## src/rtl/mult_pkg.sv

```systemverilog
// mult_pkg: shared state encoding and default widths for the signed-multiply back end
package mult_pkg;
  localparam int W_DEF = 16;
  localparam int CHUNK_DEF = 8;
  typedef enum logic [1:0] {IDLE, RUN, DONE} state_t;
endpackage

```

## src/rtl/chunk_xor_adder.sv

```systemverilog
// chunk_xor_adder: combinational CHUNK-bit slice computing (a ^ {CHUNK{mask}}) + ci
//   a    in  CHUNK  slice of the magnitude
//   mask in  1      invert the slice (negative result)
//   ci   in  1      carry in from the previous slice
//   sum  out CHUNK  slice result
//   co   out 1      carry out to the next slice
module chunk_xor_adder #(
  parameter int CHUNK = 8
) (
  input  logic [CHUNK-1:0] a,
  input  logic             mask,
  input  logic             ci,
  output logic [CHUNK-1:0] sum,
  output logic             co
);
  logic [CHUNK:0] c;
  assign c[0] = ci;
  for (genvar g = 0; g < CHUNK; g++) begin : g_fa
    logic x;
    // full adder with the second operand tied to 0
    assign x = a[g] ^ mask;
    assign sum[g] = x ^ c[g];
    assign c[g+1] = x & c[g];
  end
  assign co = c[CHUNK];
endmodule

```

## src/rtl/multiply_sign_restore.sv

```systemverilog
// multiply_sign_restore: rebuilds a signed two's-complement result from magnitude and sign, chunk-serially
//   clk    in  1  rising-edge clock
//   rst_n  in  1  asynchronous reset, active low
//   start  in  1  request, sampled only while idle
//   mag    in  W  unsigned product magnitude, captured with start
//   neg    in  1  result negative, captured with start
//   busy   out 1  operation in flight
//   done   out 1  one-cycle pulse, result/ovf valid
//   result out W  signed result, held until the next done
//   ovf    out 1  result not representable in W-bit signed
module multiply_sign_restore
  import mult_pkg::*;
#(
  parameter int W = W_DEF,
  parameter int CHUNK = CHUNK_DEF
) (
  input  logic         clk,
  input  logic         rst_n,
  input  logic         start,
  input  logic [W-1:0] mag,
  input  logic         neg,
  output logic         busy,
  output logic         done,
  output logic [W-1:0] result,
  output logic         ovf
);
  localparam int NCH = W / CHUNK;
  localparam int IW = (NCH > 1) ? $clog2(NCH) : 1;
  state_t state;
  logic [IW-1:0] idx;
  logic carry, neg_r, co, ovf_c;
  logic [W-1:0] mag_r, acc, next_acc;
  logic [CHUNK-1:0] sum;
  chunk_xor_adder #(.CHUNK(CHUNK)) u_slice (
    .a(mag_r[idx*CHUNK +: CHUNK]),
    .mask(neg_r),
    .ci(carry),
    .sum(sum),
    .co(co)
  );
  always_comb begin
    next_acc = acc;
    next_acc[idx*CHUNK +: CHUNK] = sum;
  end
  // the most negative value 2^(W-1) is representable when negated
  assign ovf_c = neg_r ? (mag_r[W-1] & |mag_r[W-2:0]) : mag_r[W-1];
  always_ff @(posedge clk or negedge rst_n) begin
    if (!rst_n) begin
      state <= IDLE;
      idx <= '0;
      carry <= 1'b0;
      neg_r <= 1'b0;
      mag_r <= '0;
      acc <= '0;
      busy <= 1'b0;
      done <= 1'b0;
      result <= '0;
      ovf <= 1'b0;
    end else begin
      done <= 1'b0;
      case (state)
        IDLE: if (start) begin
          mag_r <= mag;
          neg_r <= neg;
          carry <= neg;
          idx <= '0;
          busy <= 1'b1;
          state <= RUN;
        end
        RUN: begin
          acc <= next_acc;
          carry <= co;
          idx <= idx + IW'(1);
          if (idx == IW'(NCH - 1)) begin
            result <= next_acc;
            ovf <= ovf_c;
            busy <= 1'b0;
            done <= 1'b1;
            state <= DONE;
          end
        end
        default: state <= IDLE;
      endcase
    end
  end
endmodule

```

## config.mk

```make
export PLATFORM = asap7
export DESIGN_NAME = multiply_sign_restore
export DESIGN_NICKNAME = d
export VERILOG_FILES = /design/src/rtl/mult_pkg.sv /design/src/rtl/chunk_xor_adder.sv /design/src/rtl/multiply_sign_restore.sv
export SDC_FILE = /design/constraint.sdc
export NUM_CORES = 1
export LEC_CHECK = 0
export BUFFER_PORTS_ARGS = -buffer_cell BUFx2_ASAP7_75t_R
export CAP_MARGIN = 20
export CORE_MARGIN = 0.75
export CORE_UTILIZATION = 40
export CORNER = BC
export CTS_BUF_LIST = BUFx2_ASAP7_75t_R
export DETAILED_ROUTE_END_ITERATION = 16
export MAX_ROUTING_LAYER = M5
export PLACE_DENSITY = 0.61
export RECOVER_POWER = 25
export SETUP_SLACK_MARGIN = 5.0
export SYNTH_ARGS = -nofsm -noshare
export SYNTH_HDL_FRONTEND = slang
export SYNTH_HIERARCHICAL = 1
export SYNTH_MINIMUM_KEEP_SIZE = 0
export SYNTH_SLANG_ARGS = --single-unit
```

## constraint.sdc

```tcl
# times in ps, capacitances in fF
create_clock -name clk -period 250 [get_ports clk]
set_input_delay 25 -clock clk [delete_from_list [all_inputs] [get_ports clk]]
set_output_delay 25 -clock clk [all_outputs]
set_load 2 [all_outputs]
```

# After elaboration in Yosys (flattened, before gate mapping)
# Cells that the tools add are included.
[totals] reg_bits=56 inputBits=20 elab_cells=65
[op_classes] add_sub_neg=2 n_eq_ne=3 n_shift=3 n_mux=14 bitwise_logic=25 n_reduce_logical=8
[op_table] operator="$neg 4->34" n=1
[op_table] operator="$shift 8x34->16 const A" n=1
[op_table] operator="$shiftx 8x34->16" n=1
[op_table] operator="$bwmux 16" n=1
[op_table] operator="$shiftx 16x5->8" n=1
[op_table] operator="$xor 1x1->1" n=16
[op_table] operator="$reduce_or 15->1" n=1
[op_table] operator="$and 1x1->1" n=9
[op_table] operator="$reduce_and 2->1" n=4
[op_table] operator="$mux 1" n=7
[op_table] operator="$pmux 1 s2" n=3
[op_table] operator="$mux 2" n=2
[op_table] operator="$ne 2x2->1 const B" n=2
[op_table] operator="$pmux 2 s2" n=1
[op_table] operator="$reduce_and 3->1" n=1
[op_table] operator="$eq 2x1->1 const B" n=1
[op_table] operator="$logic_not 2->1" n=1
[op_table] operator="$reduce_bool 2->1" n=1
[op_table] operator="$add 1x1->1 const B" n=1

# Longest topological paths before layout
# Gate-level depths: netlist (run 1).
[logic_depth] depth_word=12 depth_mapped=10 depth_no_buf=9

# Hierarchy
# The synthesis (run 1) kept the hierarchy.
[by_module_without_submodules] module="multiply_sign_restore" instances=1 cells_per_inst=202 area_per_inst_um2=32.338 seq_area_each_um2=18.196
[by_module_without_submodules] module="chunk_xor_adder" instances=1 cells_per_inst=42 area_per_inst_um2=5.118 seq_area_each_um2=0.000

# Least setup slack after synthesis (run 1)
# Ideal clock, no wire load.
[synth_timing] kind="register to register" from="register idx" to="register acc[6]" setup_ps=14.7 arrival_time_ps=229.4 required_time_ps=235.3 setup_slack_ps=5.8 path_stages_with_launch=10 n_path_buf=1 synth_period_minus_slack_ps=244.2 path_cell_list="DFFASRHQNx1 BUFx2 INVx2 AOI21x1 NOR2x2 AND5x2 AO21x2 AO211x2 XOR2x1 AO21x1"
[synth_rtl] element="start: declaration" line_no="multiply_sign_restore.sv:30" rtl="logic [IW-1:0] idx;"
[synth_rtl] element="start signal: assignment" line_no="multiply_sign_restore.sv:73" rtl="idx <= idx + IW'(1);"
[synth_rtl] element="$shiftx 16x5->8 *" line_no="multiply_sign_restore.sv:35" rtl=".a(mag_r[idx*CHUNK +: CHUNK]),"
[synth_rtl] element="$xor 1x1->1" line_no="chunk_xor_adder.sv:21" rtl="assign x = a[g] ^ mask;"
[synth_rtl] element="$and 1x1->1 (6 in series)" line_no="chunk_xor_adder.sv:23" rtl="assign c[g+1] = x & c[g];"
[synth_rtl] element="$xor 1x1->1 *" line_no="chunk_xor_adder.sv:22" rtl="assign sum[g] = x ^ c[g];"
[synth_rtl] element="named net sum[6]" line_no="multiply_sign_restore.sv:33" rtl="logic [CHUNK-1:0] sum;"
[synth_rtl] element="$shiftx 8x34->16 *" line_no="multiply_sign_restore.sv:43" rtl="next_acc[idx*CHUNK +: CHUNK] = sum;"
[synth_rtl] element="$bwmux 16 *" line_no="multiply_sign_restore.sv:43"
[synth_rtl] element="end signal: assignment" line_no="multiply_sign_restore.sv:71" rtl="acc <= next_acc;"
[synth_rtl] element="end: declaration" line_no="multiply_sign_restore.sv:32" rtl="logic [W-1:0] mag_r, acc, next_acc;"
# The timed path passes the listed nets; every way through them passes the cells marked *.
# A chain may end at the register's enable or synchronous reset.

# Worst setup path in the final report (run 1)
[layout_timing] from="register idx" to="register result[14]"
[layout_rtl] element="$shiftx 16x5->8 *" line_no="multiply_sign_restore.sv:35"
[layout_rtl] element="$xor 1x1->1" line_no="chunk_xor_adder.sv:21"
[layout_rtl] element="$and 1x1->1 (6 in series)" line_no="chunk_xor_adder.sv:23"
[layout_rtl] element="$xor 1x1->1 *" line_no="chunk_xor_adder.sv:22"
[layout_rtl] element="named net sum[6]" line_no="multiply_sign_restore.sv:33"
[layout_rtl] element="$shiftx 8x34->16 *" line_no="multiply_sign_restore.sv:43"
[layout_rtl] element="$bwmux 16 *" line_no="multiply_sign_restore.sv:43"
[layout_rtl] element="end signal: assignment" line_no="multiply_sign_restore.sv:75" rtl="result <= next_acc;"
[layout_rtl] element="end: declaration" line_no="multiply_sign_restore.sv:24" rtl="output logic [W-1:0] result,"
# Marked as above.

==> tab_implementation.tex, run 1 <==
\begin{tabular}{lr}
\hline
Metric & Value \\
\hline
\multicolumn{2}{l}{\textbf{Clock network}} \\
Clk slew on worst S/H paths & approximately 33 ps \\
CTS Root Buffer Type & BUFx2\_ASAP7\_75t\_R \\
Number of clock sinks seen by CTS & 48 \\
Clock tree from TritonCTS & done \\
Clock Path Buffers & 2 \\
Clock Latency Late Sink & 42 ps \\
Total CTS buffers & 5 \\
H-tree depth reported by CTS & 2 \\
Post-CTS sizing & 0 \\
\multicolumn{2}{l}{\textbf{Hold path}} \\
Number of cells on the worst hold path & 3 \\
Worst Hold Class & in -> reg \\
\multicolumn{2}{l}{\textbf{Critical path}} \\
Kind of end point of the critical path & flop \\
Type of the setup path with the least slack & reg -> reg \\
Element type at the critical path start & flop \\
Crit path arrival time & 264 ps \\
Internal reg-to-reg setup slack & 13 ps \\
Reg2Reg Depth & 9 \\
Peak fanout along the critical path & 6 \\
Required time of the critical path & roughly 280 ps \\
\multicolumn{2}{l}{\textbf{Power}} \\
Worst vdd rail ir drop & 8.40 mV \\
Final Power & 1820 µW \\
Cell Pwr Density & 40,000 nW/µm² \\
Static Leakage & 0.0207 µW \\
\multicolumn{2}{l}{\textbf{GRT}} \\
Largest net degree at the start of global routing & 49 \\
Total gr overflow & 0 \\
First-pass GRT wire length & 1000 µm \\
Number of global-route vias before repair & 2,284 \\
Global-route usage over all layers & 0.0803 \\
\multicolumn{2}{l}{\textbf{Logic synthesis}} \\
Cell type with the largest total area after synthesis & DFFASRHQNx1\_ASAP7\_75t\_R \\
FF+latch count, synth & 48 \\
Fraction of post-synthesis cell area in the top cell type by area & 0.486 \\
Mapped Area & 37.5 µm² \\
Sequential share of the synthesized area & 0.486 \\
Average size of a mapped cell & 0.154 µm² \\
Top area cells in the synthesized netlist & DFFASRHQNx1\_ASAP7\_75t\_R, AO21x1\_ASAP7\_75t\_R, NOR2x1\_ASAP7\_75t\_R, OA21x2\_ASAP7\_75t\_R, INVx1\_ASAP7\_75t\_R \\
Synthesized instance count & 244 \\
Netlist cell types & 35 \\
Synth warnings & 33 \\
\multicolumn{2}{l}{\textbf{Layout}} \\
Ant diodes & 0 \\
Fin nets & 373 \\
Number of fill cells & 521 \\
Area used by multi-input combinational logic & 16.1 µm² \\
Share of post-route cells with drive strength above 1 & 0.367 \\
Cell Count, Final, Fillers Out & 424 \\
Area of all placed cells without fillers & $\sim$45 µm² \\
Area growth from synthesis to final layout & 21.4\% \\
Register Area & 18.2 µm² \\
\multicolumn{2}{l}{\textbf{Run status}} \\
Run status & complete, no violations \\
\multicolumn{2}{l}{\textbf{Placed design}} \\
Placement Cell Area & 43.2 µm² \\
Placed Cells incl. Taps & 393 \\
Number of port buffers & 38 \\
Placed wire-length estimate & 427 µm \\
Routability congestion estimate & 0.558 \\
Placement-stage worst setup slack & 20.0 ps \\
\multicolumn{2}{l}{\textbf{STA}} \\
Hold violation count in the final report & 0 \\
Top achievable clock speed & 4220 MHz \\
Slew at the pin closest to its max-slew limit & 153 ps \\
Setup violators final & 0 \\
Worst slew margin relative to its limit & 0.522 \\
Accumulated negative setup slack & 0 ps \\
Minimum clock period & 237 ps \\
Final clock period utilization by the worst path & 0.948 \\
Unrepaired setup endpoints after global routing & false \\
Count of pins over their slew limit & 0 \\
Skew final & 4.75 ps \\
Final critical-path setup slack & between 10 and 15 ps \\
\multicolumn{2}{l}{\textbf{Detailed routing}} \\
Post-detailed-route wirelength per cell & about 1.4 µm \\
Total via count after detailed routing & between 2,000 and 2,500 \\
Iter 0 DRT Violations & 55 \\
Via/cell ratio & 5.49 \\
Drc violations & 0 \\
Detailed Route WL & 591 µm \\
ANT nets after route & 0 \\
Total iterations of the first detailed-routing run & 3 \\
\multicolumn{2}{l}{\textbf{Floorplanning}} \\
Chip Width & between 10 and 15 µm \\
Initial standard-cell utilization of the core & 0.410 \\
Area of the core region & between 90 and 100 µm² \\
\# rows & 35 \\
Floorplan die height & 11.2 µm \\
Total die area & 125 µm² \\
Ports & 39 \\
\multicolumn{2}{l}{\textbf{Flow run}} \\
Max-cap violations & 0 \\
\hline
\end{tabular}
## critical path, cell delays in order, from the launching register on
cell                     delay (ps)
DFFASRHQNx1_ASAP7_75t_R          58
INVx2_ASAP7_75t_R                20
AOI21x1_ASAP7_75t_R              22
NOR2x2_ASAP7_75t_R               10
AND5x2_ASAP7_75t_R               31
AO21x2_ASAP7_75t_R               19
AO211x2_ASAP7_75t_R              25
XOR2x1_ASAP7_75t_R               20
NAND2x2_ASAP7_75t_R               8
OAI21x1_ASAP7_75t_R               7
## cell usage after synthesis
cell type / n
AND5x2_ASAP7_75t_R: 1
TIEHIx1_ASAP7_75t_R: 1
AO21x2_ASAP7_75t_R: 1
BUFx2_ASAP7_75t_R: 1
AO21x1_ASAP7_75t_R: 32
DFFASRHQNx1_ASAP7_75t_R: 48
INVx1_ASAP7_75t_R: 27
OR4x1_ASAP7_75t_R: 2
AO211x2_ASAP7_75t_R: 2
BUFx6f_ASAP7_75t_R: 6
AND2x2_ASAP7_75t_R: 11
OR3x2_ASAP7_75t_R: 1
AOI21x1_ASAP7_75t_R: 8
BUFx4f_ASAP7_75t_R: 2
AND5x1_ASAP7_75t_R: 3
AND4x2_ASAP7_75t_R: 1
OAI21x1_ASAP7_75t_R: 9
XNOR2x2_ASAP7_75t_R: 5
AOI211x1_ASAP7_75t_R: 2
INVx2_ASAP7_75t_R: 4
XOR2x2_ASAP7_75t_R: 2
OR3x1_ASAP7_75t_R: 1
NOR2x2_ASAP7_75t_R: 1
AND3x1_ASAP7_75t_R: 5
NAND2x1_ASAP7_75t_R: 9
BUFx12f_ASAP7_75t_R: 1
NAND2x2_ASAP7_75t_R: 7
INVx4_ASAP7_75t_R: 1
XOR2x1_ASAP7_75t_R: 3
OA21x2_ASAP7_75t_R: 16
OR2x2_ASAP7_75t_R: 2
AO22x1_ASAP7_75t_R: 1
AND4x1_ASAP7_75t_R: 2
BUFx3_ASAP7_75t_R: 2
NOR2x1_ASAP7_75t_R: 24
## metal layers
| layer | wire (µm) | GRT usage | vias up |
|---|---|---|---|
| M7 | 0 | - | - |
| M6 | 0 | - | 0 |
| M5 | 15 | 0.0169 | 0 |
| M4 | 39 | 0.0185 | 19 |
| M3 | 287 | 0.125 | 92 |
| M2 | 249 | 0.141 | 1258 |
| M1 | - | - | 957 |
## final timing paths
check                                       start                endpoint
min reg2reg                result[10]$_DFFE_PN0P_  result[10]$_DFFE_PN0P_
min in group asynchronous                   rst_n          done$_DFF_PN0_
max reg2reg                       idx$_DFFE_PN0P_  result[14]$_DFFE_PN0P_
max in group asynchronous                   rst_n   mag_r[13]$_DFFE_PN0P_
min                                       mag[13]   mag_r[13]$_DFFE_PN0P_
max                               idx$_DFFE_PN0P_  result[14]$_DFFE_PN0P_
## layout make-up
class	instances	share of cell area
clock buffer	5	0.00802
clock inverter	3	0.00385
inverter	32	0.0330
multi-input combinational	151	0.354
sequential	48	0.400
tap	70	0.0449
tie	48	0.0462
timing repair buffer	67	0.110
## kinds of logic (layout without fill, tap and decap cells)
| group | after synthesis | count (layout) | synth area share |
|---|---|---|---|
| compound gates | 71 | 71 | 0.199 |
| flops | 48 | 48 | 0.486 |
| other cells | 1 | 48 | 0.00117 |
| xor+xnor | 10 | 10 | 0.0440 |
| buf+inv | 44 | 107 | 0.0833 |
| simple gates | 70 | 70 | 0.186 |
## power breakdown
part / internal (µW) / switching [µW] / leakage [µW]
Combinational: 526 / 549 / 0.0148
Clock: 31.6 / 93.8 / 0.000315
Sequential: 497 / 120 / 0.00554
Total: 1050 / 763 / 0.0207
## flip-flops by register name, summed over array words and instances, names as in the netlist
| signal | cells |
|---|---|
| mag_r | 16 |
| busy | 1 |
| ovf | 1 |
| state | 2 |
| acc | 8 |
| done | 1 |
| idx | 1 |
| neg_r | 1 |
| carry | 1 |
| result | 16 |
## cells in the final DEF, fill, tap and decap left out, types with 2 or more instances in the layout
cell,netlist,routed
OA21x2_ASAP7_75t_R,16,16
XOR2x1_ASAP7_75t_R,3,3
AND3x1_ASAP7_75t_R,5,5
AND2x2_ASAP7_75t_R,11,11
INVx1_ASAP7_75t_R,27,27
OR2x2_ASAP7_75t_R,2,2
AO211x2_ASAP7_75t_R,2,2
XNOR2x2_ASAP7_75t_R,5,5
AO21x1_ASAP7_75t_R,32,32
NAND2x2_ASAP7_75t_R,7,7
BUFx3_ASAP7_75t_R,2,7
OAI21x1_ASAP7_75t_R,9,9
AND4x1_ASAP7_75t_R,2,2
XOR2x2_ASAP7_75t_R,2,2
DFFASRHQNx1_ASAP7_75t_R,48,48
AOI211x1_ASAP7_75t_R,2,2
NOR2x1_ASAP7_75t_R,24,24
BUFx2_ASAP7_75t_R,1,65
INVx2_ASAP7_75t_R,4,7
AOI21x1_ASAP7_75t_R,8,8
NAND2x1_ASAP7_75t_R,9,9
TIEHIx1_ASAP7_75t_R,1,48
OR4x1_ASAP7_75t_R,2,2
AND5x1_ASAP7_75t_R,3,3
## timing repair
action                     in CTS  in global routing
hold endpoints to repair       17                  5
setup buffers                   0                  1
setup endpoints to repair       0                  2
hold buffers                   17                  5
## through the flow
| step | utilization | hold slack, ps |
|---|---|---|
| 6_report | 0.498 | 3.58 |
| 5_1_grt | 0.498 | 0.372 |
| 4_1_cts | 0.493 | 1.46 |
| 3_5_place_dp | 0.473 | 38.4 |
| 3_3_place_gp | 0.473 | 38.2 |
| 2_1_floorplan | - | 8.10 |
No activity file was read; power rests on OpenSTA's default activity.
==> run 2: changes to the inputs <==
clock period = 240 ps   (was 250 ps; I/O delays follow)
==> tab_implementation.tex, run 2 (synthesis results as in run 1) <==
\begin{tabular}{lr}
\hline
Metric & Value \\
\hline
\multicolumn{2}{l}{\textbf{GRT}} \\
Total gr overflow & 0 (unchanged) \\
First-pass GRT wire length & 990 µm (was 1000 µm) \\
Global-route usage over all layers & 0.0788 (was 0.0803) \\
Largest net degree at the start of global routing & 49 (unchanged) \\
Number of global-route vias before repair & 2,275 (was 2,284) \\
\multicolumn{2}{l}{\textbf{Floorplanning}} \\
Ports & 39 (unchanged) \\
Initial standard-cell utilization of the core & 0.410 (unchanged) \\
Total die area & 125 µm² (unchanged) \\
\# rows & 35 (unchanged) \\
Floorplan die height & 11.2 µm (unchanged) \\
Area of the core region & 91.3 µm² (unchanged) \\
Chip Width & 11.2 µm (unchanged) \\
\multicolumn{2}{l}{\textbf{Critical path}} \\
Required time of the critical path & 267 ps (was 277 ps) \\
Element type at the critical path start & flop (unchanged) \\
Internal reg-to-reg setup slack & 12 ps (was 13 ps) \\
Capture point of the worst reg-to-reg path & result[14]\$\_DFFE\_PN0P\_ (unchanged) \\
Type of the setup path with the least slack & reg -> reg (unchanged) \\
Peak fanout along the critical path & 10 (was 6) \\
Kind of end point of the critical path & flop (unchanged) \\
Crit path arrival time & 255 ps (was 264 ps) \\
FF-to-FF Start & idx\$\_DFFE\_PN0P\_ (unchanged) \\
Reg2Reg Depth & 10 (was 9) \\
\multicolumn{2}{l}{\textbf{Detailed routing}} \\
Total routed wire length on the M2 layer & 243 µm (was 249 µm) \\
Post-detailed-route wirelength per cell & 1.37 µm (was 1.39 µm) \\
Topmost layer with routed signal wires & M5 (unchanged) \\
Routed wl M4 & 32 µm (was 39 µm) \\
Detailed Route WL & 581 µm (was 591 µm) \\
Total via count after detailed routing & 2,344 (was 2,326) \\
Total iterations of the first detailed-routing run & 4 (was 3) \\
ANT nets after route & 0 (unchanged) \\
Routed length on M3 & 290 µm (was 287 µm) \\
Via/cell ratio & 5.54 (was 5.49) \\
Drc violations & 0 (unchanged) \\
Iter 0 DRT Violations & 60 (was 55) \\
\multicolumn{2}{l}{\textbf{Hold path}} \\
Endpoint of the worst hold-timing path & mag\_r[15]\$\_DFFE\_PN0P\_ (was mag\_r[13]\$\_DFFE\_PN0P\_) \\
Number of cells on the worst hold path & 3 (unchanged) \\
Worst Hold Class & in -> reg (unchanged) \\
Startpoint of the most critical hold path & mag[15] (was mag[13]) \\
\multicolumn{2}{l}{\textbf{Clock network}} \\
Clock Latency Late Sink & 41 ps (was 42 ps) \\
Clk slew on worst S/H paths & 31 ps (was 33 ps) \\
Number of clock sinks seen by CTS & 48 (unchanged) \\
Clock Path Buffers & 2 (unchanged) \\
Total CTS buffers & 5 (unchanged) \\
Clock tree from TritonCTS & done (unchanged) \\
H-tree depth reported by CTS & 2 (unchanged) \\
CTS Root Buffer Type & BUFx2\_ASAP7\_75t\_R (unchanged) \\
\multicolumn{2}{l}{\textbf{Layout}} \\
Most common cell after layout, fill and taps aside & BUFx2\_ASAP7\_75t\_R (unchanged) \\
Ant diodes & 0 (unchanged) \\
Registers with the highest flip-flop counts & mag\_r x16, result x16, acc x8 (unchanged) \\
Area growth from synthesis to final layout & 21.5\% (was 21.4\%) \\
Fin nets & 372 (was 373) \\
Most frequent cells in the layout & BUFx2\_ASAP7\_75t\_R, DFFASRHQNx1\_ASAP7\_75t\_R, TIEHIx1\_ASAP7\_75t\_R, AO21x1\_ASAP7\_75t\_R, INVx1\_ASAP7\_75t\_R (unchanged) \\
Area of all placed cells without fillers & 45.5 µm² (about the same) \\
Share of post-route cells with drive strength above 1 & 0.365 (was 0.367) \\
\multicolumn{2}{l}{\textbf{STA}} \\
Count of pins over their slew limit & 0 (unchanged) \\
Hold violation count in the final report & 0 (unchanged) \\
Skew final & 4.45 ps (was 4.75 ps) \\
Worst slew margin relative to its limit & 0.475 (was 0.522) \\
Slew at the pin closest to its max-slew limit & 168 ps (was 153 ps) \\
Unrepaired setup endpoints after global routing & false (unchanged) \\
Minimum clock period & 228 ps (was 237 ps) \\
Setup violators final & 0 (unchanged) \\
Accumulated negative setup slack & 0 ps (unchanged) \\
Top achievable clock speed & 4390 MHz (was 4220 MHz) \\
Final clock period utilization by the worst path & 0.950 (was 0.948) \\
\multicolumn{2}{l}{\textbf{Flow run}} \\
Max-cap violations & 0 (unchanged) \\
\multicolumn{2}{l}{\textbf{Power}} \\
Cell Pwr Density & 42,200 nW/µm² (was 40,000 nW/µm²) \\
Static Leakage & 0.0208 µW (was 0.0207 µW) \\
Worst vdd rail ir drop & 9.07 mV (was 8.40 mV) \\
Final Power & 1920 µW (was 1820 µW) \\
\multicolumn{2}{l}{\textbf{Placed design}} \\
Placement Cell Area & 43.2 µm² (about the same) \\
Routability congestion estimate & 0.567 (was 0.558) \\
Number of port buffers & 38 (unchanged) \\
Placed wire-length estimate & 419 µm (was 427 µm) \\
\multicolumn{2}{l}{\textbf{Run status}} \\
Run status & complete, no violations (unchanged) \\
\hline
\end{tabular}
run 2: cell count changes in the layout (fill, tap and decap cells not counted), sizes merged:
cell	change
INV	-2
BUF	+1
run 2: report_power, final:
group,switching (µW),internal [µW]
clock network,92.4,40.4
registers,121,518
logic,585,564
total,798,1120
run 2: layout make-up:
class                   instances  area (µm²)
clock buffers                   7       0.510
clock inverters                 1      0.0583
fillers                       486        45.8
inverters                      32        1.55
multi-input cells             151        16.1
flip-flops and latches         48        18.2
well taps                      70        2.04
tie cells                      48        2.10
repair buffers                 66        4.97
run 2: per-layer routing:
| metal | up-vias | global-route usage |
|---|---|---|
| M3 | 84 | 0.123 |
| M1 | 956 | - |
| M6 | 0 | - |
| M2 | 1288 | 0.140 |
| M5 | 0 | 0.0182 |
| M4 | 16 | 0.0150 |
| M7 | - | - |
run 2: timing repair:
| action | CTS | global route |
|---|---|---|
| endpoints found under the hold margin | 17 | 0 |
| endpoints found under the setup margin | 7 | 5 |
| pin swaps | 0 | 1 |
| resized for setup | 0 | 1 |
| hold buffers | 17 | 0 |
| setup buffers | 3 | 3 |
run 2: worst max path at each step:
| stage | start | to | cells after the start |
|---|---|---|---|
| 2_1_floorplan | idx$_DFFE_PN0P_ | acc[6]$_DFFE_PN0P_ | 9 |
| 3_3_place_gp | idx$_DFFE_PN0P_ | result[15]$_DFFE_PN0P_ | 9 |
| 3_5_place_dp | idx$_DFFE_PN0P_ | result[14]$_DFFE_PN0P_ | 9 |
| 4_1_cts | idx$_DFFE_PN0P_ | result[14]$_DFFE_PN0P_ | 10 |
| 5_1_grt | idx$_DFFE_PN0P_ | result[14]$_DFFE_PN0P_ | 10 |
| 6_report | idx$_DFFE_PN0P_ | result[14]$_DFFE_PN0P_ | 10 |
run 2: per-stage QoR:
step	util	setup WS (ps)	cells	hold WS [ps]
floorplan	-	6.24	291	7.10
global placement	0.473	0.0728	392	38.1
detailed placement	0.473	-3.04	392	38.2
CTS	0.495	8.08	420	2.52
global route	0.498	5.93	423	0.0385
finish	0.498	12.0	423	3.21
run 2: worst max-delay path, stage by stage (launching register included):
cell,delay [ps]
DFFASRHQNx1_ASAP7_75t_R,48
BUFx3_ASAP7_75t_R,19
INVx5_ASAP7_75t_R,11
AOI21x1_ASAP7_75t_R,15
NOR2x2_ASAP7_75t_R,9
AND5x2_ASAP7_75t_R,31
AO21x2_ASAP7_75t_R,19
AO211x2_ASAP7_75t_R,25
XOR2x1_ASAP7_75t_R,20
NAND2x2_ASAP7_75t_R,8
OAI21x1_ASAP7_75t_R,7
==> run 3: changes to the inputs <==
--- a/config.mk
+++ b/config.mk
@@ -13,2 +13,3 @@
 export CTS_BUF_LIST = BUFx2_ASAP7_75t_R
+export CTS_CLUSTER_DIAMETER = 8
 export DETAILED_ROUTE_END_ITERATION = 16
==> constraint.sdc (replaced) <==
# times in ps, capacitances in fF
create_clock -name clk -period 240 [get_ports clk]
set_input_delay 12 -clock clk [delete_from_list [all_inputs] [get_ports clk]]
set_output_delay 12 -clock clk [all_outputs]
set_load 2 [all_outputs]
==> tab_implementation.tex, run 3 (synthesis results as in run 1) <==
\begin{tabular}{lr}
\hline
Metric & Value \\
\hline
\multicolumn{2}{l}{\textbf{Run status}} \\
Run status & complete, no violations (unchanged) \\
\multicolumn{2}{l}{\textbf{Detailed routing}} \\
Via/cell ratio & 5.49 (was 5.54) \\
Topmost layer with routed signal wires & M5 (unchanged) \\
Routed length on M3 & 296 µm (was 290 µm) \\
Drc violations & 0 (unchanged) \\
Total routed wire length on the M2 layer & 248 µm (was 243 µm) \\
ANT nets after route & 0 (unchanged) \\
Routed wl M4 & 31 µm (was 32 µm) \\
Detailed Route WL & 590 µm (was 581 µm) \\
Post-detailed-route wirelength per cell & 1.33 µm (was 1.37 µm) \\
Total via count after detailed routing & 2,425 (was 2,344) \\
Total iterations of the first detailed-routing run & 4 (unchanged) \\
Iter 0 DRT Violations & 52 (was 60) \\
\multicolumn{2}{l}{\textbf{STA}} \\
Smallest hold slack & 2.97 ps (was 3.21 ps) \\
Worst slew margin relative to its limit & 0.464 (was 0.475) \\
Skew final & 4.15 ps (was 4.45 ps) \\
Final critical-path setup slack & 12.2 ps (was 12.0 ps) \\
Slew at the pin closest to its max-slew limit & 172 ps (was 168 ps) \\
Accumulated negative setup slack & 0 ps (unchanged) \\
Setup violators final & 0 (unchanged) \\
Top achievable clock speed & 4390 MHz (about the same) \\
Minimum clock period & 228 ps (about the same) \\
Final clock period utilization by the worst path & 0.949 (was 0.950) \\
Hold violation count in the final report & 0 (unchanged) \\
Unrepaired setup endpoints after global routing & false (unchanged) \\
Count of pins over their slew limit & 0 (unchanged) \\
\multicolumn{2}{l}{\textbf{Clock network}} \\
Clock Path Buffers & 2 (unchanged) \\
Number of clock sinks seen by CTS & 48 (unchanged) \\
Total CTS buffers & 5 (unchanged) \\
Clock tree from TritonCTS & done (unchanged) \\
H-tree depth reported by CTS & 2 (unchanged) \\
Clock Latency Late Sink & 41 ps (about the same) \\
Clk slew on worst S/H paths & 30 ps (was 31 ps) \\
CTS Root Buffer Type & BUFx2\_ASAP7\_75t\_R (unchanged) \\
\multicolumn{2}{l}{\textbf{Layout}} \\
Area growth from synthesis to final layout & 25.2\% (was 21.5\%) \\
Fin nets & 391 (was 372) \\
Cell Count, Final, Fillers Out & 442 (was 423) \\
Ant diodes & 0 (unchanged) \\
Most frequent cells in the layout & BUFx2\_ASAP7\_75t\_R, DFFASRHQNx1\_ASAP7\_75t\_R, TIEHIx1\_ASAP7\_75t\_R, AO21x1\_ASAP7\_75t\_R, INVx1\_ASAP7\_75t\_R (unchanged) \\
Share of post-route cells with drive strength above 1 & 0.398 (was 0.365) \\
Most common cell after layout, fill and taps aside & BUFx2\_ASAP7\_75t\_R (unchanged) \\
Registers with the highest flip-flop counts & mag\_r x16, result x16, acc x8 (unchanged) \\
Number of fill cells & 478 (was 486) \\
\multicolumn{2}{l}{\textbf{Critical path}} \\
Type of the setup path with the least slack & reg -> reg (unchanged) \\
Peak fanout along the critical path & 10 (unchanged) \\
Element type at the critical path start & flop (unchanged) \\
Capture point of the worst reg-to-reg path & result[14]\$\_DFFE\_PN0P\_ (unchanged) \\
Critical path destination & result[14]\$\_DFFE\_PN0P\_ (unchanged) \\
Crit path arrival time & 255 ps (about the same) \\
Kind of end point of the critical path & flop (unchanged) \\
Worst setup startpoint & idx\$\_DFFE\_PN0P\_ (unchanged) \\
Reg2Reg Depth & 10 (unchanged) \\
Required time of the critical path & 267 ps (about the same) \\
Internal reg-to-reg setup slack & 12 ps (about the same) \\
FF-to-FF Start & idx\$\_DFFE\_PN0P\_ (unchanged) \\
\multicolumn{2}{l}{\textbf{Hold path}} \\
Worst Hold Class & in -> async (was in -> reg) \\
\multicolumn{2}{l}{\textbf{Placed design}} \\
Placed Cells incl. Taps & 392 (unchanged) \\
Number of port buffers & 38 (unchanged) \\
Routability congestion estimate & 0.567 (unchanged) \\
Placed wire-length estimate & 419 µm (unchanged) \\
Placement-stage worst setup slack & -3.04 ps (unchanged) \\
\multicolumn{2}{l}{\textbf{GRT}} \\
Global-route usage over all layers & 0.0803 (was 0.0788) \\
Total gr overflow & 0 (unchanged) \\
Largest net degree at the start of global routing & 49 (unchanged) \\
Number of global-route vias before repair & 2,361 (was 2,275) \\
First-pass GRT wire length & 1020 µm (was 990 µm) \\
\multicolumn{2}{l}{\textbf{Floorplanning}} \\
Initial standard-cell utilization of the core & 0.410 (unchanged) \\
Chip Width & 11.2 µm (unchanged) \\
Area of the core region & 91.3 µm² (unchanged) \\
Ports & 39 (unchanged) \\
\# rows & 35 (unchanged) \\
Total die area & 125 µm² (unchanged) \\
Floorplan die height & 11.2 µm (unchanged) \\
\multicolumn{2}{l}{\textbf{Power}} \\
Cell Pwr Density & 41,100 nW/µm² (was 42,200 nW/µm²) \\
Clock share of power & 0.069 (about the same) \\
Static Leakage & 0.0216 µW (was 0.0208 µW) \\
Part of the total power dissipated in combinational logic & 0.600 (was 0.598) \\
Worst vdd rail ir drop & 9.09 mV (was 9.07 mV) \\
Int Pwr & 1130 µW (was 1120 µW) \\
Switching Power & 799 µW (was 798 µW) \\
Seq pwr share & 0.332 (was 0.333) \\
Switching Fraction & 0.415 (was 0.416) \\
\multicolumn{2}{l}{\textbf{Flow run}} \\
Max-cap violations & 0 (unchanged) \\
\hline
\end{tabular}
==> run 3: routing by layer <==
metal,vias up,global-route usage
M7,-,-
M6,0,-
M5,0,0.0182
M4,16,0.0150
M3,85,0.126
M2,1330,0.142
M1,994,-
==> run 3: worst min-delay path by stage <==
stage | from | to | slack (ps) | depth (start not counted)
3_3_place_gp | mag[11] | mag_r[11]$_DFFE_PN0P_ | 27 | 2
4_1_cts | start | carry$_DFFE_PN0P_ | 2 | 4
2_1_floorplan | rst_n | acc[0]$_DFFE_PN0P_ | -5 | 0
3_5_place_dp | mag[5] | mag_r[5]$_DFFE_PN0P_ | 27 | 2
5_1_grt | mag[15] | mag_r[15]$_DFFE_PN0P_ | 0.4 | 4
6_report | rst_n | done$_DFF_PN0_ | 3 | 2
==> run 3: repair_timing <==
item                                   in CTS  in global routing
hold buffers                               36                  0
cloned                                      0                  0
pin swaps                                   0                  1
setup buffers                               3                  3
endpoints found under the hold margin      21                  0
setup endpoints to repair                   7                  5
gates resized for setup                     0                  1
==> run 3: worst max-delay path: stages (launching register included) <==
cell	delay [ps]
DFFASRHQNx1_ASAP7_75t_R	47
BUFx3_ASAP7_75t_R	19
INVx5_ASAP7_75t_R	11
AOI21x1_ASAP7_75t_R	15
NOR2x2_ASAP7_75t_R	9
AND5x2_ASAP7_75t_R	31
AO21x2_ASAP7_75t_R	19
AO211x2_ASAP7_75t_R	25
XOR2x1_ASAP7_75t_R	20
NAND2x2_ASAP7_75t_R	8
OAI21x1_ASAP7_75t_R	7
==> run 3: area by class of cell <==
cell class / count / area, µm² / area share
Sequential cell: 48 / 18.2 / 0.388
Timing Repair Buffer: 85 / 6.36 / 0.136
Clock buffer: 7 / 0.510 / 0.0109
Multi-Input combinational cell: 151 / 16.1 / 0.343
Clock inverter: 1 / 0.0583 / 0.00124
Tap cell: 70 / 2.04 / 0.0435
Tie cell: 48 / 2.10 / 0.0448
Inverter: 32 / 1.55 / 0.0329
==> run 3: per-stage QoR <==
step	utilization	area [µm²]	total power [µW]
2_1_floorplan	-	39.6	1660
3_3_place_gp	0.473	43.2	1760
3_5_place_dp	0.473	43.2	1770
4_1_cts	0.510	46.6	1920
5_1_grt	0.513	46.9	2010
6_report	0.513	46.9	1930
==> run 3: power groups by stage <==
stage | combinational, µW | sequential (µW) | clock, µW
floorplan | 1020 | 635 | 0
global placement | 1100 | 658 | 0
detailed placement | 1110 | 658 | 0
CTS | 1150 | 640 | 136
global route | 1210 | 652 | 145
finish | 1160 | 639 | 132
